## config.mk

```make
export PLATFORM = ihp-sg13g2
export DESIGN_NAME = uart_core
export DESIGN_NICKNAME = d
export VERILOG_FILES = /design/src/rtl/uart_pkg.sv /design/src/rtl/uart_baud_gen.sv /design/src/rtl/uart_core.sv
export SDC_FILE = /design/constraint.sdc
export NUM_CORES = 1
export LEC_CHECK = 0
export ABC_CLOCK_PERIOD_IN_PS = 1100
export BUFFER_PORTS_ARGS = -buffer_cell sg13g2_buf_2
export CORE_MARGIN = 20
export CORE_UTILIZATION = 24
export CTS_BUF_LIST = sg13g2_buf_4 sg13g2_buf_8
export CTS_CLUSTER_SIZE = 8
export DETAILED_ROUTE_END_ITERATION = 6
export HOLD_SLACK_MARGIN = 0.06
export SLEW_MARGIN = 20
export SYNTH_ARGS = -nofsm -noshare
export SYNTH_HDL_FRONTEND = slang
export SYNTH_SLANG_ARGS = --single-unit
```

## constraint.sdc

```tcl
create_clock -name clock -period 1.1 [get_ports clock]
set_input_delay 0.33 -clock clock [delete_from_list [all_inputs] [get_ports clock]]
set_output_delay 0.33 -clock clock [all_outputs]
set_load 0.01 [all_outputs]
```

## src/rtl/uart_pkg.sv

```systemverilog
// Shared types and helpers for the parametrised UART.
// UART_PARITY_EN adds the PARITY state to both frame FSMs.
package uart_pkg;

  localparam int OVERSAMPLE = 16;
  localparam int MID_SAMPLE = 8;

`ifdef UART_PARITY_EN
  typedef enum logic [2:0] {
    ST_IDLE,
    ST_START,
    ST_DATA,
    ST_PARITY,
    ST_STOP
  } uart_state_e;
`else
  typedef enum logic [2:0] {
    ST_IDLE,
    ST_START,
    ST_DATA,
    ST_STOP
  } uart_state_e;
`endif

  function automatic int calc_div(
    input int clk_hz,
    input int baud
  );
    int d;
    d = clk_hz / (baud * OVERSAMPLE);
    return (d < 1) ? 1 : d;
  endfunction

endpackage

```

## src/rtl/uart_baud_gen.sv

```systemverilog
// Free-running oversample tick generator.
// Emits a one-cycle tick each time the counter wraps.
module uart_baud_gen #(
  parameter int DIV = 1
) (
  input  logic clock,
  input  logic reset,
  output logic tick
);

  localparam int W = (DIV > 1) ? $clog2(DIV) : 1;

  logic [W-1:0] cnt_q, cnt_d;

  assign tick  = (cnt_q == W'(DIV - 1));
  assign cnt_d = tick ? '0 : cnt_q + 1'b1;

  always_ff @(posedge clock or negedge reset) begin
    if (!reset) cnt_q <= '0;
    else        cnt_q <= cnt_d;
  end

endmodule

```

## src/rtl/uart_core.sv

```systemverilog
// UART transceiver: 16x oversampled RX with holding register, TX.
// Define UART_PARITY_EN to add a parity bit to every frame.
module uart_core
  import uart_pkg::*;
#(
  parameter int CLK_HZ     = 50000000,
  parameter int BAUD       = 19200,
  parameter int DATA_BITS  = 8,
  parameter int STOP_BITS  = 1,
  parameter int PARITY_ODD = 0
) (
  input  logic                 clock,
  input  logic                 reset,
  input  logic                 rx,
  output logic                 tx,
  input  logic [DATA_BITS-1:0] tx_data,
  input  logic                 tx_valid,
  output logic                 tx_ready,
  output logic                 tx_busy,
  output logic [DATA_BITS-1:0] rx_data,
  output logic                 rx_valid,
  input  logic                 rx_ready,
  output logic                 rx_frame_err,
  output logic                 rx_parity_err,
  output logic                 rx_overrun
);

  localparam int DIV = calc_div(CLK_HZ, BAUD);
  localparam int BW  = $clog2(DATA_BITS + 1);

  localparam logic [3:0]    MID_CNT  = 4'(MID_SAMPLE - 1);
  localparam logic [3:0]    LAST_CNT = 4'(OVERSAMPLE - 1);
  localparam logic [BW-1:0] LAST_BIT = BW'(DATA_BITS - 1);

  logic tick;

  uart_baud_gen #(
    .DIV(DIV)
  ) u_baud (
    .clock(clock),
    .reset(reset),
    .tick (tick)
  );

  logic [1:0] sync_q;
  logic       rx_s;

  always_ff @(posedge clock or negedge reset) begin
    if (!reset) sync_q <= 2'b11;
    else        sync_q <= {sync_q[0], rx};
  end

  assign rx_s = sync_q[1];

  uart_state_e          rx_st_q, rx_st_d;
  logic [3:0]           rx_cnt_q, rx_cnt_d;
  logic [BW-1:0]        rx_bit_q, rx_bit_d;
  logic [DATA_BITS-1:0] rx_sh_q, rx_sh_d;
  logic                 rx_load, rx_ferr_new;
  logic                 rx_hs;
  logic [DATA_BITS-1:0] rx_data_q;
  logic                 rx_vld_q, rx_ferr_q, rx_ovr_q;
`ifdef UART_PARITY_EN
  logic                 rx_perr_q, rx_perr_d;
  logic                 rx_perr_hold_q;
`endif

  always_comb begin
    rx_st_d     = rx_st_q;
    rx_cnt_d    = rx_cnt_q;
    rx_bit_d    = rx_bit_q;
    rx_sh_d     = rx_sh_q;
    rx_load     = 1'b0;
    rx_ferr_new = 1'b0;
`ifdef UART_PARITY_EN
    rx_perr_d   = rx_perr_q;
`endif
    if (rx_st_q != ST_IDLE && tick) rx_cnt_d = rx_cnt_q + 4'd1;
    unique case (rx_st_q)
      ST_IDLE: begin
        if (!rx_s) begin
          rx_st_d  = ST_START;
          rx_cnt_d = '0;
`ifdef UART_PARITY_EN
          rx_perr_d = 1'b0;
`endif
        end
      end
      ST_START: begin
        if (tick && rx_cnt_q == MID_CNT) begin
          if (rx_s) begin
            rx_st_d = ST_IDLE;
          end else begin
            rx_st_d  = ST_DATA;
            rx_cnt_d = '0;
            rx_bit_d = '0;
          end
        end
      end
      ST_DATA: begin
        if (tick && rx_cnt_q == LAST_CNT) begin
          rx_sh_d  = {rx_s, rx_sh_q[DATA_BITS-1:1]};
          rx_bit_d = rx_bit_q + 1'b1;
          if (rx_bit_q == LAST_BIT) begin
`ifdef UART_PARITY_EN
            rx_st_d = ST_PARITY;
`else
            rx_st_d = ST_STOP;
`endif
          end
        end
      end
`ifdef UART_PARITY_EN
      ST_PARITY: begin
        if (tick && rx_cnt_q == LAST_CNT) begin
          rx_perr_d = (^rx_sh_q) ^ 1'(PARITY_ODD) ^ rx_s;
          rx_st_d   = ST_STOP;
        end
      end
`endif
      ST_STOP: begin
        if (tick && rx_cnt_q == LAST_CNT) begin
          rx_load     = 1'b1;
          rx_ferr_new = ~rx_s;
          rx_st_d     = ST_IDLE;
        end
      end
      default: rx_st_d = ST_IDLE;
    endcase
  end

  always_ff @(posedge clock or negedge reset) begin
    if (!reset) begin
      rx_st_q  <= ST_IDLE;
      rx_cnt_q <= '0;
      rx_bit_q <= '0;
      rx_sh_q  <= '0;
`ifdef UART_PARITY_EN
      rx_perr_q <= 1'b0;
`endif
    end else begin
      rx_st_q  <= rx_st_d;
      rx_cnt_q <= rx_cnt_d;
      rx_bit_q <= rx_bit_d;
      rx_sh_q  <= rx_sh_d;
`ifdef UART_PARITY_EN
      rx_perr_q <= rx_perr_d;
`endif
    end
  end

  assign rx_hs = rx_vld_q & rx_ready;

  // A frame finishing while the old one is still unread is dropped.
  always_ff @(posedge clock or negedge reset) begin
    if (!reset) begin
      rx_data_q <= '0;
      rx_vld_q  <= 1'b0;
      rx_ferr_q <= 1'b0;
      rx_ovr_q  <= 1'b0;
`ifdef UART_PARITY_EN
      rx_perr_hold_q <= 1'b0;
`endif
    end else if (rx_load) begin
      if (!rx_vld_q || rx_hs) begin
        rx_data_q <= rx_sh_q;
        rx_vld_q  <= 1'b1;
        rx_ferr_q <= rx_ferr_new;
`ifdef UART_PARITY_EN
        rx_perr_hold_q <= rx_perr_q;
`endif
        if (rx_hs) rx_ovr_q <= 1'b0;
      end else begin
        rx_ovr_q <= 1'b1;
      end
    end else if (rx_hs) begin
      rx_vld_q <= 1'b0;
      rx_ovr_q <= 1'b0;
    end
  end

  assign rx_data      = rx_data_q;
  assign rx_valid     = rx_vld_q;
  assign rx_frame_err = rx_ferr_q;
  assign rx_overrun   = rx_ovr_q;
`ifdef UART_PARITY_EN
  assign rx_parity_err = rx_perr_hold_q;
`else
  assign rx_parity_err = 1'b0;
`endif

  uart_state_e          tx_st_q, tx_st_d;
  logic [3:0]           tx_cnt_q, tx_cnt_d;
  logic [BW-1:0]        tx_bit_q, tx_bit_d;
  logic [DATA_BITS-1:0] tx_sh_q, tx_sh_d;
  logic                 tx_stop_q, tx_stop_d;
  logic                 tx_q, tx_d;
`ifdef UART_PARITY_EN
  logic                 tx_par_q, tx_par_d;
`endif

  always_comb begin
    tx_st_d   = tx_st_q;
    tx_cnt_d  = tx_cnt_q;
    tx_bit_d  = tx_bit_q;
    tx_sh_d   = tx_sh_q;
    tx_stop_d = tx_stop_q;
    tx_d      = tx_q;
`ifdef UART_PARITY_EN
    tx_par_d  = tx_par_q;
`endif
    if (tx_st_q != ST_IDLE && tick) tx_cnt_d = tx_cnt_q + 4'd1;
    unique case (tx_st_q)
      ST_IDLE: begin
        tx_d = 1'b1;
        if (tx_valid) begin
          tx_st_d  = ST_START;
          tx_cnt_d = '0;
          tx_sh_d  = tx_data;
          tx_d     = 1'b0;
`ifdef UART_PARITY_EN
          tx_par_d = (^tx_data) ^ 1'(PARITY_ODD);
`endif
        end
      end
      ST_START: begin
        if (tick && tx_cnt_q == LAST_CNT) begin
          tx_st_d  = ST_DATA;
          tx_bit_d = '0;
          tx_d     = tx_sh_q[0];
        end
      end
      ST_DATA: begin
        if (tick && tx_cnt_q == LAST_CNT) begin
          if (tx_bit_q == LAST_BIT) begin
`ifdef UART_PARITY_EN
            tx_st_d = ST_PARITY;
            tx_d    = tx_par_q;
`else
            tx_st_d   = ST_STOP;
            tx_d      = 1'b1;
            tx_stop_d = 1'b0;
`endif
          end else begin
            tx_bit_d = tx_bit_q + 1'b1;
            tx_sh_d  = tx_sh_q >> 1;
            tx_d     = tx_sh_q[1];
          end
        end
      end
`ifdef UART_PARITY_EN
      ST_PARITY: begin
        if (tick && tx_cnt_q == LAST_CNT) begin
          tx_st_d   = ST_STOP;
          tx_d      = 1'b1;
          tx_stop_d = 1'b0;
        end
      end
`endif
      ST_STOP: begin
        if (tick && tx_cnt_q == LAST_CNT) begin
          if (STOP_BITS == 1 || tx_stop_q) tx_st_d = ST_IDLE;
          else                            tx_stop_d = 1'b1;
        end
      end
      default: tx_st_d = ST_IDLE;
    endcase
  end

  always_ff @(posedge clock or negedge reset) begin
    if (!reset) begin
      tx_st_q   <= ST_IDLE;
      tx_cnt_q  <= '0;
      tx_bit_q  <= '0;
      tx_sh_q   <= '0;
      tx_stop_q <= 1'b0;
      tx_q      <= 1'b1;
`ifdef UART_PARITY_EN
      tx_par_q  <= 1'b0;
`endif
    end else begin
      tx_st_q   <= tx_st_d;
      tx_cnt_q  <= tx_cnt_d;
      tx_bit_q  <= tx_bit_d;
      tx_sh_q   <= tx_sh_d;
      tx_stop_q <= tx_stop_d;
      tx_q      <= tx_d;
`ifdef UART_PARITY_EN
      tx_par_q  <= tx_par_d;
`endif
    end
  end

  assign tx       = tx_q;
  assign tx_ready = (tx_st_q == ST_IDLE);
  assign tx_busy  = ~tx_ready;

endmodule

```

==> impl_metrics.json, run 1 <==
{
  "outcome": "finished with violations",
  "violations_in_the_final_reports": "max-fanout violations, negative setup slack",
  "synth.top_cells.by_area": "dfrbpq_1 56%, mux2_1 6.5%, o21ai_1 5.8%, nand2_1 3.0%, nor2_1 3.0%",
  "worst-endpoint-required_ps": 1210,
  "final.setup_skew_ps": 3.843,
  "first_pass_grt_wire_length_um": 14470,
  "gr-total-overflow": 0,
  "fin_total_pwr_uw": 4683,
  "num_rows": 37,
  "setup_ws_ps": -49.26,
  "slew_headroom_pct": 90.56,
  "gp_congestion": 0.5052,
  "netlist-cell-type-count": 28,
  "syn_area_per_cell_um2": 17.82,
  "r2r.worst_path.cells": 6,
  "setup_total_negative_slack_ps": -338.2,
  "core_area_um2": 20210,
  "tritoncts": "built",
  "hold_viol": 0,
  "metal3_length_um": 4023,
  "finalCritPeriodShare_pct": 104.5,
  "fin_nets": 402,
  "worst-endpoint-arrival_ps": 1260,
  "fp.dieArea_um2": 34210,
  "worstHoldPathType": "flip-flop to flip-flop",
  "top_layer_used": "Metal4",
  "finalCriticalPeriod_ps": 1149,
  "number_of_buffers_on_the_longest_clock_path": 2,
  "synth_cells": 283,
  "metal4RoutedLength_um": 190,
  "main_flop_type_after_synthesis": "dfrbpq_1",
  "ir_drop_mv": 6.323,
  "antenna_found_initial": 0,
  "die_width_um": 185.0,
  "placed_cell_area_um2": 5704,
  "filler_cell_count": 1307,
  "cts_made_buffers": 17,
  "grt_start_max_net_pins": 17,
  "total_leakage_power_uw": 0.8965,
  "synth_top_area_share_pct": 56.33,
  "fraction_of_layout_cells_with_a_size_suffix_above_1_pct": 22.89,
  "yosysTopAreaCell": "dfrbpq_1",
  "wl_per_cell_um": 22.57,
  "category_of_the_worst_setup_path_capture_point": "flip-flop",
  "area_growth_pct": 29.39,
  "wl_metal2_um": 4858,
  "synth.net_count": 296,
  "fp.dieH_um": 185.0,
  "drv_fanout": 1,
  "hold_path_depth": 0,
  "crit_path_max_fanout": 6,
  "routed_via_density": 5.898,
  "portBuffers": 26,
  "syn-cell-area_um2": 5044,
  "cts.root.buffer_cell": "buf_8",
  "detailroute.via_count": 2371,
  "route.antenna.remaining_nets": 0,
  "nWellTaps": 0,
  "worstSetupStartpointType": "flip-flop",
  "max_clock_freq_mhz": 870.1,
  "rsz0062_at_grt": "true",
  "hold_slack_ps": 192.4,
  "dp.final_hpwl_um": 6619,
  "io_pins": 28,
  "yosys_warning_total": 1,
  "worstSetupPathType": "flip-flop to flip-flop",
  "finish.instance_area_um2": 6526,
  "route.final.wire_length_um": 9072,
  "cellPowerDensity_nw_per_um2": 717.6,
  "mostFrequentLayoutCell": "dfrbpq_1",
  "insertion_delay_ps": 220,
  "clk_transition_reported_paths_ps": 30,
  "slew_violations": 0,
  "initial_core_util_pct": 24.96,
  "finalSetupViolCount": 22,
  "htree_num_levels": 4,
  "drt_first_iter_violations": 137,
  "first_pass_iters": 4,
  "commonest_cells_after_routing_fill_and_taps_aside": "55 x dfrbpq_1, 53 x buf_1, 37 x inv_1",
  "synth-seq-cells": 58,
  "clock_sink_count": 58,
  "synth.yosys.seq_area_share_pct": 56.33,
  "tightest_slew_ps": 236.6,
  "first_global_vias": 2349,
  "grt_usage_pct": 3.775,
  "antenna_cells": 0,
  "route.detailed.drc": 0,
  "max_cap_violations": 0
}
-- worst max-delay path, stage by stage, from the launching register on --
cell	delay [ps]
dfrbpq_2	180
nor2b_2	110
and4_2	240
buf_8	110
nand4_1	140
a21o_1	140
mux2_1	110
-- area by class of cell --
cell class | count | area (um^2) | area share [%]
Timing Repair Buffer | 99 | 974.3 | 14.93
Tie cell | 1 | 7.258 | 0.1112
Sequential cell | 58 | 2847 | 43.62
Inverter | 24 | 141.5 | 2.168
Clock buffer | 17 | 401.0 | 6.144
Clock inverter | 15 | 81.65 | 1.251
Multi-Input combinational cell | 188 | 2074 | 31.78
-- synth_stat cells (all sizes together) (5+ instances only) --
library cell,number
nand3,13
mux2,18
nor2,22
xor2,6
dfrbpq,58
a21oi,16
inv,24
xnor2,5
nand4,7
nand2b,10
buf,12
o21ai,32
nor3,5
nand2,21
a22oi,9
-- power breakdown --
| part | internal [uW] | switching (uW) | total, uW |
|---|---|---|---|
| Clock | 1160 | 652 | 1820 |
| Combinational | 34.1 | 48.4 | 82.5 |
| Sequential | 2780 | 2.25 | 2790 |
| Total | 3980 | 703 | 4680 |
-- repair_timing --
item / CTS / global route
hold buffers: 0 / 0
hold endpoints to repair: 0 / 0
endpoints found under the setup margin: 35 / 47
setup buffers: 6 / 4
gates resized for setup: 19 / 24
pin swaps: 13 / 18
-- path summary, 6_finish.rpt --
path	from	end	slack (ps)
setup / recovery	u_baud.cnt_q[5]$_DFF_PN0_	tx_cnt_q[3]$_DFF_PN0_	-50
hold / removal	sync_q[0]$_DFF_PN1_	sync_q[1]$_DFF_PN1_	190
setup reg to reg	u_baud.cnt_q[5]$_DFF_PN0_	tx_cnt_q[3]$_DFF_PN0_	-50
hold reg to reg	sync_q[0]$_DFF_PN1_	sync_q[1]$_DFF_PN1_	190
max in group asynchronous	reset	rx_bit_q[0]$_DFFE_PN0P_	440
min in group asynchronous	reset	tx_st_q[1]$_DFFE_PN0P_	430
-- through the flow --
stage / setup WS (ps) / util, % / instances
final: -49.26 / 32.30 / 402
after global routing: -98.87 / 32.30 / 402
after CTS: -46.80 / 31.36 / 398
after detailed placement: -98.32 / 28.23 / 360
after global placement: -33.05 / 28.23 / 360
after floorplan: 8.061 / - / 283
-- flip-flops by register name, indices dropped and copies added (netlist names) --
name and cells:
tx 1, rx_cnt_q 4, tx_bit_q 4, rx_sh_q 8
rx_valid 1, u_baud.cnt_q 8, tx_sh_q 8, tx_st_q 2
tx_cnt_q 4, sync_q 2, rx_frame_err 1, rx_bit_q 4
rx_data 8, rx_overrun 1, rx_st_q 2
-- logic make-up after synthesis --
family / Yosys count / synth area share, %
other: 1 / 0.1439
flip-flops: 58 / 56.33
buffers and inverters: 36 / 4.677
AND/OR/NAND/NOR: 96 / 16.98
XOR/XNOR: 11 / 3.166
AO/OA/AOI/OAI: 63 / 12.22
multiplexers: 18 / 6.475
-- layer usage --
| layer | up-vias | global-route usage, % |
|---|---|---|
| Metal3 | 62 | 6.052 |
| Metal2 | 1055 | 9.428 |
| Metal5 | - | 0 |
| Metal4 | 0 | 0 |
| Metal1 | 1254 | - |
Note: power is estimated with default switching activity, not from simulation.
==> inputs of run 2 (changes only) <==
Settings changed: CORE_UTILIZATION 24 to 40.
==> run 2 against run 1 <==
  * The flow still finishes with violations (max-fanout violations, negative setup slack)
  * Die area is 32% lower
  * Critical path depth is 2 higher
  * First-iteration DRC count is 33% lower
  * Final area is 1.1% higher
  * Final cell count is 1.5% higher
  * Global-route usage is 1.5 points higher
  * Via count is 0.21% higher
  * Wire length is 2.6% lower
  * Clock-buffer cell count stayed put
  * Combinational power is 2.9% higher
  * Sequential power hardly changed
  * Utilization is 23 points higher
  * Critical path type unchanged
  * Largest power group unchanged
  * Highest routed layer is now Metal5
==> impl_metrics.json, run 2 (synthesis results as in run 1) <==
{
  "outcome": "finished with violations",
  "violations_in_the_final_reports": "max-fanout violations, negative setup slack",
  "fp.dieArea_um2": 23190,
  "cpLargestDelayFamily": "simple AND/OR/NAND/NOR gates",
  "antenna_cells": 0,
  "die_width_um": 152.3,
  "finalSetupViolCount": 30,
  "total_leakage_power_uw": 0.3743,
  "gp_congestion": 0.4956,
  "slew_violations": 0,
  "cellPowerDensity_nw_per_um2": 705.2,
  "finalCriticalPeriod_ps": 1164,
  "mostFrequentLayoutCell": "buf_1",
  "cts.root.buffer_cell": "buf_4",
  "r2r_slack_ps": -60,
  "portBuffers": 26,
  "max_clock_freq_mhz": 859.1,
  "placement.setup.worst_slack_ps": -51.51,
  "fraction_of_layout_cells_with_a_size_suffix_above_1_pct": 21.32,
  "worst_hold_startpoint": "rx",
  "category_of_the_worst_setup_path_capture_point": "flip-flop",
  "r2r_start": "u_baud.cnt_q[5]$_DFF_PN0_",
  "route.antenna.remaining_nets": 0,
  "core_area_um2": 11840,
  "nWellTaps": 0,
  "max_cap_violations": 0,
  "first_global_vias": 2414,
  "num_rows": 28,
  "gr-total-overflow": 0,
  "r2r.worst_path.cells": 8,
  "antenna_found_initial": 0,
  "insertion_delay_ps": 330,
  "clk_transition_reported_paths_ps": 30,
  "postCtsHoldBufs": 0,
  "detailroute.via_count": 2376,
  "worstSetupPathType": "flip-flop to flip-flop",
  "hold_path_depth": 2,
  "routed_via_density": 5.824,
  "slew_headroom_pct": 90.61,
  "critPathMostFrequentCell": "nand4_1",
  "first_pass_iters": 4,
  "drt_first_iter_violations": 92,
  "crit_start": "u_baud.cnt_q[5]$_DFF_PN0_",
  "number_of_buffers_on_the_longest_clock_path": 2,
  "crit-reg2reg-capture": "rx_data[2]$_DFFE_PN0P_",
  "clock_sink_count": 58,
  "tritoncts": "built",
  "drv_fanout": 1,
  "final.setup_skew_ps": 4.864,
  "crit_path_max_cell_delay_ps": 180,
  "rsz0062_at_grt": "true",
  "setup_ws_ps": -63.99,
  "worstHoldPathType": "primary input to flip-flop",
  "timing.critical_path.cells": "nor2b_2 > nand4_1 > buf_2 > nor2_2 > nand4_1 > buf_4 > buf_16 > mux2_1",
  "cts_made_buffers": 17,
  "grt_usage_pct": 5.313,
  "route.detailed.drc": 0,
  "first_pass_grt_wire_length_um": 14100,
  "critical_path.n_buffers_inverters": 3,
  "io_pins": 28,
  "setup_total_negative_slack_ps": -899.7,
  "hold_viol": 0,
  "worst-endpoint-arrival_ps": 1380,
  "route.final.wire_length_um": 8838,
  "dp.final_hpwl_um": 6392,
  "crit_path_max_fanout": 8,
  "filler_cell_count": 631,
  "commonest_cells_after_routing_fill_and_taps_aside": "60 x buf_1, 54 x dfrbpq_1, 36 x inv_1",
  "tightest_slew_ps": 235.6,
  "critical-path-slowest-cell": "dfrbpq_2",
  "worst-endpoint-required_ps": 1310,
  "ir_drop_mv": 11.01,
  "fp.dieH_um": 152.3,
  "worstSetupStartpointType": "flip-flop",
  "area_growth_pct": 30.79,
  "multi_input_area_um2": 2045,
  "grt_start_max_net_pins": 17,
  "wl_per_cell_um": 21.66,
  "finalCritPeriodShare_pct": 105.8,
  "sequential_cell_area_um2": 2849,
  "hold_slack_ps": 103.1,
  "hold_path_end": "sync_q[0]$_DFF_PN1_",
  "htree_num_levels": 4,
  "fin_nets": 408,
  "initial_core_util_pct": 42.61
}
==> run 2: cell count changes in the layout (fill, tap and decap cells not counted), sizes merged <==
cell,delta
buf,+6
==> run 2: worst max path at each step <==
stage                                   to  depth (start not counted)  slack (ps)
finish              rx_data[2]$_DFFE_PN0P_                          8         -60
CTS                 rx_data[2]$_DFFE_PN0P_                          8         -60
floorplan           rx_data[0]$_DFFE_PN0P_                          6           8
detailed placement  rx_data[2]$_DFFE_PN0P_                          8         -50
global route        rx_data[6]$_DFFE_PN0P_                          8        -160
global placement    rx_data[6]$_DFFE_PN0P_                          8         -60
==> run 2: what timing repair did <==
item                                   in CTS  in global routing
gates cloned                                0                  0
setup endpoints to repair                  31                 48
setup buffers                               7                  9
pin swaps                                  16                 23
endpoints found under the hold margin       0                  0
resized for setup                          22                 11
==> run 2: layout make-up <==
class / count / area share, %
Multi-Input combinational cell: 188 / 31.00
Tie cell: 1 / 0.1100
Clock inverter: 15 / 1.238
Clock buffer: 17 / 5.941
Inverter: 24 / 2.118
Sequential cell: 58 / 43.18
Timing Repair Buffer: 105 / 16.42
==> run 2: routing by layer <==
layer   up-vias  global-route usage, %  wire length, um
Metal4        4                      0              173
Metal1     1274                      -                -
Metal2     1043                  12.73             4698
Metal5        -                      0                9
Metal3       55                  8.931             3957
==> run 2: power breakdown <==
group	switching [uW]	internal, uW
clock	650	1130
combinational	48.6	36.2
sequential	2.05	2780
total	700	3950
==> run 2: worst reg2reg max path, stage delays in order (launching register included) <==
cell and delay, ps:
dfrbpq_2 180, nor2b_2 100, nand4_1 130, buf_2 120, nor2_2 50, nand4_1 120
buf_4 120, buf_16 80, mux2_1 130
==> run 2: per-stage QoR <==
step	instance area, um^2	util (%)	cells	power, uW
after floorplan	5082	-	283	2828
after global routing	6597	55.73	408	4794
final	6597	55.73	408	4652
after global placement	5786	48.88	362	2892
after CTS	6448	54.48	401	4696
after detailed placement	5786	48.88	362	2894
==> inputs of run 3 (changes only) <==
Settings changed: GPL_TIMING_DRIVEN set to 0.
==> run 3 against run 2 <==
  * The run still ends with max-fanout violations, negative setup slack unresolved
  * Clock skew is 0.56 ps higher
  * Worst hold slack worse by 5.1 ps
  * Clock power hardly changed
  * Critical path type unchanged
  * Clock-buffer cell count stayed put
  * Non-clock buffer count is 10 lower
  * Utilization is 0.69 points higher
  * Via count hardly changed
  * First-iteration DRC count is 64% higher
  * Sequential power hardly changed
==> impl_metrics.json, run 3 (synthesis results as in run 1) <==
{
  "gp_congestion": 0.4964,
  "groute.layer.metal3.usage_pct": 9.140,
  "final.setup_skew_ps": 5.425,
  "tightest_slew_ps": 250.3,
  "worst-endpoint-arrival_ps": 1430,
  "finalCriticalPeriod_ps": 1214,
  "ir_drop_mv": 9.372,
  "slew_headroom_pct": 90.02,
  "fin_nets": 398,
  "slew_violations": 0,
  "number_of_buffers_on_the_longest_clock_path": 2,
  "r2r_start": "u_baud.cnt_q[7]$_DFF_PN0_",
  "route.detailed.drc": 0,
  "nWellTaps": 0,
  "total_leakage_power_uw": 0.3698,
  "crit_path_max_cell_delay_ps": 210,
  "category_of_the_worst_setup_path_capture_point": "flip-flop",
  "fp.dieH_um": 152.3,
  "setup_ws_ps": -113.9,
  "drv_fanout": 1,
  "antenna_found_initial": 0,
  "max_cap_violations": 0,
  "antenna_cells": 0,
  "finalSetupViolCount": 39,
  "dp.final_hpwl_um": 6193,
  "grt_start_max_net_pins": 17,
  "rsz0062_at_grt": "true",
  "worstSetupStartpointType": "flip-flop",
  "cts_made_buffers": 17,
  "tritoncts": "built",
  "first_global_vias": 2391,
  "max_clock_freq_mhz": 823.8,
  "finalCritPeriodShare_pct": 110.4,
  "mostFrequentLayoutCell": "dfrbpq_1",
  "cts.root.buffer_cell": "buf_4",
  "hold_viol": 0,
  "area_growth_pct": 32.41,
  "gr-total-overflow": 0,
  "timing.critical_path.cells": "and2_1 > and4_2 > buf_2 > nand4_1 > buf_2 > buf_8 > o21ai_1 > o21ai_1",
  "worst_hold_startpoint": "rx",
  "hold_path_end": "sync_q[0]$_DFF_PN1_",
  "hold_path_depth": 2,
  "core_area_um2": 11840,
  "routed_via_density": 5.967,
  "metal4_usage_pct": 0,
  "global_route.usage.metal2_pct": 14.47,
  "num_rows": 28,
  "top_usage_layer": "Metal2",
  "route.final.wire_length_um": 9401,
  "cellPowerDensity_nw_per_um2": 697.0,
  "post-route-util_pct": 56.42,
  "insertion_delay_ps": 340,
  "placement.setup.worst_slack_ps": -456.9,
  "detailroute.via_count": 2375,
  "initial_core_util_pct": 42.61,
  "worst-endpoint-required_ps": 1320,
  "clock_sink_count": 58,
  "wl_per_cell_um": 23.62,
  "worstSetupPathType": "flip-flop to flip-flop",
  "die_width_um": 152.3,
  "fraction_of_layout_cells_with_a_size_suffix_above_1_pct": 26.38,
  "worstHoldPathType": "primary input to flip-flop",
  "r2r.worst_path.cells": 8,
  "htree_num_levels": 4,
  "outcome": "finished with violations",
  "clk_transition_reported_paths_ps": 30,
  "crit_path_max_fanout": 8,
  "violations_in_the_final_reports": "max-fanout violations, negative setup slack",
  "fp.dieArea_um2": 23190,
  "first_pass_iters": 4,
  "r2r_slack_ps": -110,
  "io_pins": 28,
  "route.antenna.remaining_nets": 0,
  "portBuffers": 26,
  "commonest_cells_after_routing_fill_and_taps_aside": "49 x dfrbpq_1, 42 x buf_1, 36 x inv_1",
  "first_pass_grt_wire_length_um": 15050,
  "drt_first_iter_violations": 151,
  "critical-path-slowest-cell": "and4_2",
  "crit-reg2reg-capture": "rx_bit_q[2]$_DFFE_PN0P_",
  "grt_usage_pct": 5.751
}
run 3: power by group:
group	total, uW	internal (uW)	switching [uW]
sequential	2780	2780	3.82
combinational	75.4	28.6	46.8
clock	1790	1140	659
total	4650	3950	709
run 3: per-stage QoR:
step	hold slack [ps]	total power, uW	TNS (ps)	std cells	instance area [um^2]
final	98.03	4655	-2697	398	6679
after global routing	67.37	4812	-5823	398	6679
after CTS	84.61	4680	-3466	382	6379
after detailed placement	186.3	2885	-13550	330	5470
after global placement	184.5	2875	-15610	309	5318
after floorplan	183.6	2828	0	283	5082
run 3: worst max-delay path: cells and delay by family, from the launching register on:
family / cells / cell delay [ps]
simple gates: 3 / 450
buf+inv: 3 / 310
flops: 1 / 180
compound gates: 2 / 150
run 3: what timing repair did:
item	4_1_cts	5_1_grt
setup buffers	22	17
pin swaps	18	25
hold buffers	0	0
endpoints found under the setup margin	51	50
resized for setup	48	27
run 3: per-layer routing:
| metal | wire (um) | vias up | part of all wire [%] |
|---|---|---|---|
| Metal1 | - | 1257 | - |
| Metal2 | 5269 | 1083 | 56 |
| Metal3 | 3950 | 35 | 42 |
| Metal4 | 181 | 0 | 1.9 |
| Metal5 | 0 | - | 0 |
run 3: worst max-delay path by stage:
| stage | from | endpoint | slack [ps] | cells past startpoint |
|---|---|---|---|---|
| 2_1_floorplan | u_baud.cnt_q[0]$_DFF_PN0_ | rx_data[0]$_DFFE_PN0P_ | 8 | 6 |
| 3_3_place_gp | u_baud.cnt_q[4]$_DFF_PN0_ | rx_data[0]$_DFFE_PN0P_ | -250 | 6 |
| 3_5_place_dp | u_baud.cnt_q[4]$_DFF_PN0_ | rx_data[3]$_DFFE_PN0P_ | -460 | 7 |
| 4_1_cts | u_baud.cnt_q[5]$_DFF_PN0_ | rx_bit_q[2]$_DFFE_PN0P_ | -140 | 8 |
| 5_1_grt | u_baud.cnt_q[0]$_DFF_PN0_ | rx_data[1]$_DFFE_PN0P_ | -210 | 8 |
| 6_report | u_baud.cnt_q[7]$_DFF_PN0_ | rx_bit_q[2]$_DFFE_PN0P_ | -110 | 8 |
run 3: cell type report:
class / count / area, um^2
fill: 645 / 5158
sequential: 58 / 2858
multi-input combinational: 188 / 2065
timing repair buffer: 85 / 965.3
clock buffer: 17 / 391.9
buffer: 10 / 163.3
inverter: 24 / 147.0
clock inverter: 15 / 81.65
tie: 1 / 7.258
